<file path="src/rtl/address_router.sv">
// One-entry address-channel holding stage that routes a master request to one of num_slaves lanes.
// Optional ADDRESS_ROUTER_PASSTHRU_READY_EN lets a new request be accepted on the completing edge.
module address_router #(
   parameter int unsigned num_slaves = 5
) (
   input  logic                    clk,
   input  logic                    reset,
   input  logic [31:0]             m_addr,
   input  logic [7:0]              m_len,
   input  logic [2:0]              m_size,
   input  logic [1:0]              m_burst,
   input  logic                    m_valid,
   output logic                    m_ready,
   output logic [num_slaves*32-1:0] s_addr,
   output logic [num_slaves*8-1:0]  s_len,
   output logic [num_slaves*3-1:0]  s_size,
   output logic [num_slaves*2-1:0]  s_burst,
   output logic [num_slaves-1:0]    s_valid,
   input  logic [num_slaves-1:0]    s_ready,
   input  logic [2:0]               slave,
   output logic [2:0]               sel_q
);

   typedef enum logic {IDLE, BUSY} state_t;

   state_t      state;
   logic [31:0] addr_q;
   logic [7:0]  len_q;
   logic [2:0]  size_q;
   logic [1:0]  burst_q;
   logic        sel_in_range;
   logic        sel_ready;
   logic        lane_done;
   logic        accept;

   // Lane lookup by loop keeps s_ready indexing in range when sel_q >= num_slaves.
   always_comb begin
      sel_in_range = 1'b0;
      sel_ready    = 1'b0;
      for (int unsigned i = 0; i < num_slaves; i++) begin
         if (sel_q == 3'(i)) begin
            sel_in_range = 1'b1;
            sel_ready    = s_ready[i];
         end
      end
   end

   assign lane_done = (state == BUSY) && (!sel_in_range || sel_ready);

`ifdef ADDRESS_ROUTER_PASSTHRU_READY_EN
   assign m_ready = reset && ((state == IDLE) || lane_done);
`else
   assign m_ready = reset && (state == IDLE);
`endif

   assign accept = m_valid && m_ready;

   always_ff @(posedge clk or negedge reset) begin
      if (!reset) begin
         state   <= IDLE;
         sel_q   <= '0;
         addr_q  <= '0;
         len_q   <= '0;
         size_q  <= '0;
         burst_q <= '0;
      end else begin
         if (accept) begin
            sel_q   <= slave;
            addr_q  <= m_addr;
            len_q   <= m_len;
            size_q  <= m_size;
            burst_q <= m_burst;
         end
         case (state)
            IDLE:    if (accept) state <= BUSY;
            BUSY:    if (lane_done && !accept) state <= IDLE;
            default: state <= IDLE;
         endcase
      end
   end

   always_comb begin
      s_valid = '0;
      s_addr  = '0;
      s_len   = '0;
      s_size  = '0;
      s_burst = '0;
      if (state == BUSY) begin
         for (int unsigned i = 0; i < num_slaves; i++) begin
            if (sel_q == 3'(i)) begin
               s_valid[i]         = 1'b1;
               s_addr[i*32 +: 32] = addr_q;
               s_len[i*8 +: 8]    = len_q;
               s_size[i*3 +: 3]   = size_q;
               s_burst[i*2 +: 2]  = burst_q;
            end
         end
      end
   end

endmodule

</file>
<file path="config.mk">
export PLATFORM = ihp-sg13g2
export DESIGN_NAME = address_router
export DESIGN_NICKNAME = d
export VERILOG_FILES = /design/src/rtl/address_router.sv
export SDC_FILE = /design/constraint.sdc
export NUM_CORES = 1
export LEC_CHECK = 0
export BUFFER_PORTS_ARGS = -buffer_cell sg13g2_buf_2
export CORE_ASPECT_RATIO = 0.9
export CORE_MARGIN = 20
export CORE_UTILIZATION = 46
export CTS_CLUSTER_DIAMETER = 50
export DETAILED_ROUTE_END_ITERATION = 16
export PLACE_DENSITY = 0.92
export SLEW_MARGIN = 20
export SYNTH_ARGS = -nofsm -noshare
export SYNTH_HDL_FRONTEND = slang
export SYNTH_SLANG_ARGS = --single-unit
</file>
<file path="constraint.sdc">
create_clock -name clk -period 1.9 [get_ports clk]
set_clock_uncertainty 0.05 [all_clocks]
set_input_delay 0.285 -clock clk [delete_from_list [all_inputs] [get_ports clk]]
set_output_delay 0.285 -clock clk [all_outputs]
set_load 0.05 [all_outputs]
</file>
<file path="ihp-sg13g2_excerpts/config.mk">
# From ihp-sg13g2/config.mk (excerpt)
# A value set with ?= is a default, which the design's own settings replace.
export DONT_USE_CELLS += \
sg13g2_lgcp_1 \
sg13g2_sighold \
sg13g2_slgcp_1 \
sg13g2_dfrbp_2
export MIN_ROUTING_LAYER    ?= Metal2
export MAX_ROUTING_LAYER    ?= Metal5
</file>
<file path="ihp-sg13g2_excerpts/tech.lef">
# From ihp-sg13g2/lef/sg13g2_tech.lef (excerpt)
LAYER Metal2
  TYPE ROUTING ;
  DIRECTION VERTICAL ;
  PITCH 0.48 ;
  WIDTH 0.20 ;
END Metal2
LAYER Metal3
  TYPE ROUTING ;
  DIRECTION HORIZONTAL ;
  PITCH 0.42 ;
  WIDTH 0.20 ;
END Metal3
LAYER Metal4
  TYPE ROUTING ;
  DIRECTION VERTICAL ;
  PITCH 0.48 ;
  WIDTH 0.20 ;
END Metal4
LAYER Metal5
  TYPE ROUTING ;
  DIRECTION HORIZONTAL ;
  PITCH 0.42 ;
  WIDTH 0.20 ;
END Metal5
# From ihp-sg13g2/lef/sg13g2_stdcell.lef (excerpt)
SITE CoreSite
  CLASS CORE ;
  SIZE 0.48 BY 3.78 ;
END CoreSite
</file>
<file path="ihp-sg13g2_excerpts/setRC.tcl">
# From ihp-sg13g2/setRC.tcl (excerpt)
# Resistance in kohm and capacitance in pF, per um of wire. Final timing uses extracted values instead.
set_layer_rc -layer Metal2 -resistance 2.53519E-03 -capacitance 1.69121E-04
set_layer_rc -layer Metal3 -resistance 1.54329E-03 -capacitance 1.82832E-04
set_layer_rc -layer Metal4 -resistance 6.31424E-04 -capacitance 1.66454E-04
set_layer_rc -layer Metal5 -resistance 6.84051E-04 -capacitance 8.57431E-05
set_wire_rc -signal -resistance 2.07259E-03 -capacitance 1.73072E-04
set_wire_rc -clock -resistance 2.48603E-03 -capacitance 1.44812E-04
</file>
<file path="ihp-sg13g2_excerpts/cells.lib">
/* Excerpt of the cell library that the flow read, with its values unchanged. Cells: for some kinds
   of gate, the type with the most instances after synthesis. Some cells of the worst setup path
   after synthesis are included. Delay tables are given for some arcs of that path, cut to the rows
   and columns near its slews and loads. The other tables are samples, cut to their first index
   points. Everything else is left out. */
/* ihp-sg13g2/lib/sg13g2_stdcell_typ_1p20V_25C.lib */
library (sg13g2_stdcell_typ_1p20V_25C) {
  delay_model : table_lookup;
  capacitive_load_unit (1,pf);
  leakage_power_unit : "1pW";
  time_unit : "1ns";
  voltage_unit : "1V";
  input_threshold_pct_fall : 50;
  input_threshold_pct_rise : 50;
  nom_temperature : 25;
  nom_voltage : 1.2;
  output_threshold_pct_fall : 50;
  output_threshold_pct_rise : 50;
  slew_lower_threshold_pct_fall : 20;
  slew_lower_threshold_pct_rise : 20;
  slew_upper_threshold_pct_fall : 80;
  slew_upper_threshold_pct_rise : 80;
  operating_conditions (sg13g2_stdcell_typ_1p20V_25C) {
    process : 1;
    temperature : 25;
    voltage : 1.2;
  }
  power_lut_template (POWER_7x7ds1) {
    variable_1 : input_transition_time;
    variable_2 : total_output_net_capacitance;
  }
  lu_table_template (TIMING_DELAY_7x7ds1) {
    variable_1 : input_net_transition;
    variable_2 : total_output_net_capacitance;
  }
  power_lut_template (passive_POWER_7x1ds1) {
    variable_1 : input_transition_time;
  }
  cell (sg13g2_and2_1) {
    area : 9.072;
    cell_leakage_power : 137.61;
    pin (X) {
      direction : "output";
      function : "(A*B)";
      max_capacitance : 0.3;
      timing () {
        related_pin : "B";
        timing_sense : positive_unate;
        timing_type : combinational;
        cell_rise (TIMING_DELAY_7x7ds1) {
          index_1 ("0.0186, 0.0966, 0.174");
          index_2 ("0.0234, 0.039, 0.0648, 0.108");
          values ( \
            "0.139707, 0.183297, 0.254913, 0.374553", \
            "0.171414, 0.21506, 0.286705, 0.406499", \
            "0.19369, 0.237393, 0.309169, 0.428788" \
          );
        }
      }
      internal_power () {
        related_pin : "B";
        rise_power (POWER_7x7ds1) {
          index_1 ("0.0186, 0.0966, 0.174");
          index_2 ("0.001, 0.0234");
          values ( \
            "0.00794628, 0.00835555", \
            "0.00769558, 0.00806195", \
            "0.00764991, 0.00795531" \
          );
        }
      }
    }
    pin (A) {
      direction : "input";
      capacitance : 0.00254256;
    }
    pin (B) {
      direction : "input";
      capacitance : 0.00253612;
    }
  }
  cell (sg13g2_buf_2) {
    area : 9.072;
    pin (X) {
      direction : "output";
      function : "A";
      max_capacitance : 0.6;
      timing () {
        related_pin : "A";
        timing_sense : positive_unate;
        timing_type : combinational;
        cell_rise (TIMING_DELAY_7x7ds1) {
          index_1 ("0.0186, 0.0966");
          index_2 ("0.001, 0.0468, 0.078");
          values ( \
            "0.0560683, 0.126202, 0.169967", \
            "0.0935084, 0.164723, 0.20844" \
          );
        }
      }
    }
    pin (A) {
      direction : "input";
      capacitance : 0.00261926;
    }
  }
  cell (sg13g2_buf_8) {
    area : 23.5872;
    cell_leakage_power : 692.69;
    pin (X) {
      direction : "output";
      function : "A";
      max_capacitance : 2.4;
    }
    pin (A) {
      direction : "input";
      capacitance : 0.00856578;
    }
  }
  cell (sg13g2_dfrbpq_1) {
    area : 48.9888;
    cell_leakage_power : 510.516;
    pin (Q) {
      direction : "output";
      function : "IQ";
      max_capacitance : 0.3;
      timing () {
        related_pin : "CLK";
        timing_sense : non_unate;
        timing_type : rising_edge;
        cell_rise (TIMING_DELAY_7x7ds1) {
          index_1 ("0.0186, 0.0966");
          index_2 ("0.0648, 0.108, 0.18");
          values ( \
            "0.336742, 0.456284, 0.655461", \
            "0.374646, 0.494267, 0.693571" \
          );
        }
      }
    }
    pin (CLK) {
      direction : "input";
      capacitance : 0.00276968;
      internal_power () {
        rise_power (passive_POWER_7x1ds1) {
          index_1 ("0.0186, 0.0966, 0.174");
          values ( \
            "0.0110468, 0.0106605, 0.0106869" \
          );
        }
      }
    }
    pin (D) {
      direction : "input";
      capacitance : 0.00141962;
    }
    pin (RESET_B) {
      direction : "input";
      capacitance : 0.00508666;
    }
    ff (IQ,IQN) {
      clear : "RESET_B'";
      clocked_on : "CLK";
      next_state : "D";
    }
  }
  cell (sg13g2_mux2_1) {
    area : 18.144;
    cell_leakage_power : 246.339;
    pin (X) {
      direction : "output";
      function : "(!S*A0)+(S*A1)";
      max_capacitance : 0.3;
    }
    pin (A0) {
      direction : "input";
      capacitance : 0.00278055;
    }
    pin (A1) {
      direction : "input";
      capacitance : 0.00288461;
    }
    pin (S) {
      direction : "input";
      capacitance : 0.00505031;
    }
  }
  cell (sg13g2_nand2_1) {
    area : 7.2576;
    pin (Y) {
      direction : "output";
      function : "!(A*B)";
      max_capacitance : 0.3;
      timing () {
        related_pin : "A";
        timing_sense : negative_unate;
        timing_type : combinational;
        cell_fall (TIMING_DELAY_7x7ds1) {
          index_1 ("0.0966, 0.174, 0.3294");
          index_2 ("0.001, 0.0234, 0.039");
          values ( \
            "0.0529312, 0.165599, 0.230177", \
            "0.0657727, 0.201198, 0.27019", \
            "0.083334, 0.257155, 0.338092" \
          );
        }
      }
    }
    pin (A) {
      direction : "input";
      capacitance : 0.00288593;
    }
    pin (B) {
      direction : "input";
      capacitance : 0.00297812;
    }
  }
  cell (sg13g2_nor3_1) {
    area : 9.072;
    cell_leakage_power : 95.0841;
    pin (Y) {
      direction : "output";
      function : "!(A+B+C)";
      max_capacitance : 0.3;
      timing () {
        related_pin : "C";
        timing_sense : negative_unate;
        timing_type : combinational;
        cell_rise (TIMING_DELAY_7x7ds1) {
          index_1 ("0.0186, 0.0966");
          index_2 ("0.001, 0.0234");
          values ( \
            "0.05497, 0.255903", \
            "0.079928, 0.28532" \
          );
        }
      }
    }
    pin (A) {
      direction : "input";
      capacitance : 0.00301098;
    }
    pin (B) {
      direction : "input";
      capacitance : 0.00302226;
    }
    pin (C) {
      direction : "input";
      capacitance : 0.00289876;
    }
  }
}
</file>
; ---- After elaboration in Yosys (flattened, before gate mapping)
; Index checks and enable logic that the tools add are counted.
[classes]
eq_ne = 4
mux = 42
bitwise = 1
reduce_logical = 8
[op_table]
columns = operator, n
row1 = 160-bit two-way mux, 1
row2 = 32-bit two-way mux, 5
row3 = 40-bit two-way mux, 1
row4 = 8-bit two-way mux, 5
row5 = 1-bit two-way mux, 16
row6 = 15-bit two-way mux, 1
row7 = 3-bit two-way mux, 5
row8 = 10-bit two-way mux, 1
row9 = 2-bit two-way mux, 5
row10 = "3-bit by 2-bit == test with 1-bit output, second input constant", 2
row11 = 5-bit two-way mux, 1
row12 = 1-bit logical AND, 4
row13 = "3-bit by 1-bit == test with 1-bit output, second input constant", 1
row14 = "3-bit == test, second input constant", 1
row15 = 3-bit zero test, 1
row16 = 1-bit zero test, 2
row17 = 1-bit one-hot mux with 2 select lines, 1
row18 = 1-bit logical OR, 1
row19 = 1-bit NOT, 1
[totals]
register_bits = 49
out_inout_bits = 234
word_cells = 61

; ---- Logic depth before layout (Yosys ltp)
[logic_depth]
word_depth = 12
ltp_mapped = 6
depth_no_buf = 4

; ---- Worst setup path before layout
; OpenSTA, ideal clock, no wires.
[synth_timing]
kind = register to output
startpoint = register sel_q[2]
endpoint = output s_addr[140]
t_arrival_ns = 1.102
slack_ns = 0.463
stages_incl_launch_ff = 6
path_cell_list = dfrbpq_1 nand2_1 nor3_1 buf_2 buf_2 and2_1
[synth_via]
elab_chain_cells = 3
[synth_lines]
columns = element, line
row1 = "start, declared", 21  ; output logic [2:0] sel_q
row2 = "start signal, assigned", 68  ; sel_q <= slave;
row3 = 3-bit == test, 90  ; if (sel_q == 3'(i)) begin
row4 = 32-bit two-way mux, 90
row5 = 160-bit two-way mux, 88  ; if (state == BUSY) begin
row6 = "end, declared", 14  ; output logic [num_slaves*32-1:0] s_addr,
; No other way between the ends.

; ---- Worst setup path in the final report
[layout_timing]
startpoint = register state
endpoint = output s_addr[40]
[layout_via]
elab_chain_cells = 1
[layout_lines]
columns = element, line
row1 = "start, declared", 26  ; state_t state;
row2 = "start signal, assigned", 60  ; state <= IDLE;
row3 = "start signal, assigned", 75  ; IDLE: if (accept) state <= BUSY;
row4 = "start signal, assigned", 76  ; BUSY: if (lane_done && !accept) state <= IDLE;
row5 = 160-bit two-way mux, 88
; No other way between the ends.

; ---- Cells and area after synthesis, for the excerpt's cell types
[synth_cell_usage]
columns = cell, n, area_um2
row1 = and2_1, 225, 2041.2
row2 = dfrbpq_1, 49, 2400.5
row3 = mux2_1, 48, 870.9
row4 = buf_8, 11, 259.5
row5 = buf_2, 9, 81.6
row6 = nor3_1, 3, 27.2
row7 = nand2_1, 2, 14.5
row8 = other types (11), 26, 308.4
row9 = total, 373, 6003.8

; ---- Slew, load and delay along the worst setup path after synthesis
; OpenSTA, ideal clock, no wires.
[synth_launch]
kind = register to output
launch_clock_arrival_ns = 0.0000
[synth_path_arcs]
columns = cell, pins, edges, in_slew_ns, fanout, load_pF, cell_delay_ns, out_arrival_ns
row1 = dfrbpq_1, CLK->Q, rise->rise, 0.0000, 8, 0.0704, 0.3432, 0.3432
row2 = nand2_1, A->Y, rise->fall, 0.2916, 1, 0.0028, 0.0924, 0.4357
row3 = nor3_1, C->Y, fall->rise, 0.0719, 1, 0.0027, 0.0872, 0.5228
row4 = buf_2, A->X, rise->rise, 0.0886, 10, 0.0262, 0.1288, 0.6516
row5 = buf_2, A->X, rise->rise, 0.0657, 10, 0.0733, 0.1866, 0.8382
row6 = and2_1, B->X, rise->rise, 0.1577, 1, 0.0500, 0.2633, 1.1015
[synth_path_end]
t_arrival_ns = 1.1015
required_ns = 1.5650
slack_ns = 0.4635

==> impl_metrics.env <==
export IMPL_relSlewSlack_pct=90.2
export IMPL_drc=0
export IMPL_setup_slack_ps=143
export IMPL_cts_root_buffer="buf_4"
export IMPL_synth_cells=373
export IMPL_hpwlAfterDp_um=18400
export IMPL_row_count=27
export IMPL_use_metal4_pct=0.213
export IMPL_grt_max_degree=9
export IMPL_dr_pass1_iters=4
export IMPL_top_usage_layer="Metal2"
export IMPL_multi_input_area_sq_um=3100
export IMPL_hold_buffers=0
export IMPL_drt_total_wl_um=21500
export IMPL_grt_ovfl_total=0
export IMPL_setup_violations=0
export IMPL_first_global_vias=3728
export IMPL_io_buffers=289
export IMPL_start_util_pct=49.0
export IMPL_fin_crit_ps=1760
export IMPL_use_metal3_pct=17.7
export IMPL_min_period_over_period_pct=92.5
export IMPL_setup_tns_ps=0
export IMPL_dp_slack_ps=361
export IMPL_antenna_found_initial=0
export IMPL_rr_worst_depth=5
export IMPL_synth_warnings=1
export IMPL_path_clk_slew_ps=60
export IMPL_status="finished clean"
export IMPL_grt_pass1_wl_um=30400
export IMPL_drv_slew=0
export IMPL_setup_worst_path_start_class="flip-flop"
export IMPL_grtUsageTotal_pct=11.6
export IMPL_peakVddDrop_mv=4.87
export IMPL_dpl_cell_count=695
export IMPL_die_h_um=148
export IMPL_fmax_mhz=569
export IMPL_p_leak_nw=285
export IMPL_hold_violations=0
export IMPL_cts_buffer_depth=2
export IMPL_ctsHtreeMaxLevel=3
export IMPL_worstPathRequired_ps=1560
export IMPL_fillers=615
export IMPL_die_w_um=160
export IMPL_ioPinCount=290
export IMPL_routedWlPerCell_um=30.3
export IMPL_grt_setup_unrepaired="false"
export IMPL_critPathKind="reg2out"
export IMPL_path_max_fanout=8
export IMPL_register_area_sq_um=2400
export IMPL_place_congestion=0.644
export IMPL_power_mw=3.54
export IMPL_tightest_slew_ps=246
export IMPL_use_metal2_pct=30.3
export IMPL_nWellTaps=0
export IMPL_syn2layout_area_growth_pct=46.3
export IMPL_whs_path_depth=2
export IMPL_yosysSeqAreaShare_pct=40.0
export IMPL_core_area_sq_um=12200
export IMPL_power_density_nw_per_um2=403
export IMPL_arrival_ps=1420
export IMPL_synth_nets=429
export IMPL_cts_num_sinks=49
export IMPL_utilization_pct=71.7
export IMPL_synth_ff_latch_count=49
export IMPL_insertion_delay_ps=230
export IMPL_syn_cell_area_sq_um=6000
export IMPL_fin_nets=762
export IMPL_routed_via_density=5.36
export IMPL_drive_above_1_share_pct=43.2
export IMPL_synth_cell_types=18
export IMPL_fanout_violations=0
export IMPL_layout_cells_non_filler=711
export IMPL_avgSynthCellArea_sq_um=16.1
export IMPL_n_antenna_cell=0
export IMPL_hold_path_class="in2reg"
export IMPL_vias=3808
export IMPL_die_area_sq_um=23800
export IMPL_drtIter0Drc=211
export IMPL_tritoncts="done"
export IMPL_crit_path_end_kind="primary output"
export IMPL_max_cap_violations=0
export IMPL_cts_made_buffers=9
export IMPL_ant_nets=0
==> layer usage <==
layer	vias up	routed length (um)
Metal5	-	5
Metal3	100	9540
Metal4	2	577
Metal1	1877	-
Metal2	1829	11400
==> cells in the final DEF (no fill, tap or decap), drive strengths merged <==
cell type / Yosys / layout
and3: 2 / 2
nand2: 3 / 3
nor2: 1 / 1
nand2b: 2 / 2
inv: 1 / 8
dfrbpq: 49 / 49
a221oi: 1 / 1
mux2: 48 / 48
nor3: 3 / 3
buf: 31 / 362
o21ai: 3 / 3
a21oi: 1 / 1
and2: 225 / 225
nor2b: 3 / 3
==> critical path: stages (launching register included) <==
cell,delay (ps)
dfrbpq_1,230
nor2b_1,140
and3_1,260
buf_1,140
buf_1,160
and2_1,120
buf_2,150
==> cells by family (layout without fill, tap and decap cells) <==
family          count (synthesis)  after routing  synth area share, %
compound gates                  5              5                0.846
buf+inv                        32            370                 8.43
flops                          49             49                 40.0
mux                            48             48                 14.5
simple gates                  239            239                 36.2
==> through the flow <==
step                hold WS [ps]  cell area [sq um]
finish                       187               8780
floorplan                    266               6000
detailed placement           294               8610
global placement             285               8610
CTS                          178               8780
global route                 158               8780
==> area by class of cell <==
cell class,instances,share of cell area (%)
timing repair buffer,353,35.4
clock inverter,7,0.434
clock buffer,9,1.49
inverter,1,0.0620
multi-input combinational,292,35.3
sequential,49,27.3
==> registers in the layout (all words and copies together), names as in the netlist <==
name / count
len_q: 8
sel_q: 3
burst_q: 2
state: 1
size_q: 3
addr_q: 32
==> where the power goes <==
part	internal (mW)	switching (mW)
clock	0.186	0.243
combinational	0.425	0.699
sequential	1.73	0.253
total	2.34	1.19
==> worst paths after layout <==
| check | start | to | slack, ps |
|---|---|---|---|
| setup / recovery | state$_DFF_PN0_ | s_addr[40] | 140 |
| hold / removal | m_addr[0] | addr_q[0]$_DFFE_PN0P_ | 190 |
| setup reg to reg | state$_DFF_PN0_ | addr_q[6]$_DFFE_PN0P_ | 730 |
| hold reg to reg | state$_DFF_PN0_ | state$_DFF_PN0_ | 310 |
| max in group asynchronous | reset | burst_q[0]$_DFFE_PN0P_ | 990 |
| min in group asynchronous | reset | len_q[7]$_DFFE_PN0P_ | 230 |
==> what timing repair did <==
action / CTS / global route
setup buffers: 0 / 0
gates resized for setup: 0 / 3
setup endpoints to repair: 0 / 20
==> cells in the mapped netlist <==
master	instances	area [sq um]
nand2b_1	2	18.1
dfrbpq_1	49	2400
nor2b_1	2	18.1
buf_2	9	81.6
and2_1	225	2040
buf_4	11	160
nand2_1	2	14.5
nor3_1	3	27.2
a21oi_1	1	9.07
inv_1	1	5.44
mux2_1	48	871
nand2_2	1	10.9
buf_8	11	259
nor2b_2	1	12.7
a221oi_1	1	14.5
o21ai_1	3	27.2
and3_1	2	25.4
nor2_1	1	7.26
(Power assumes the default switching activity.)
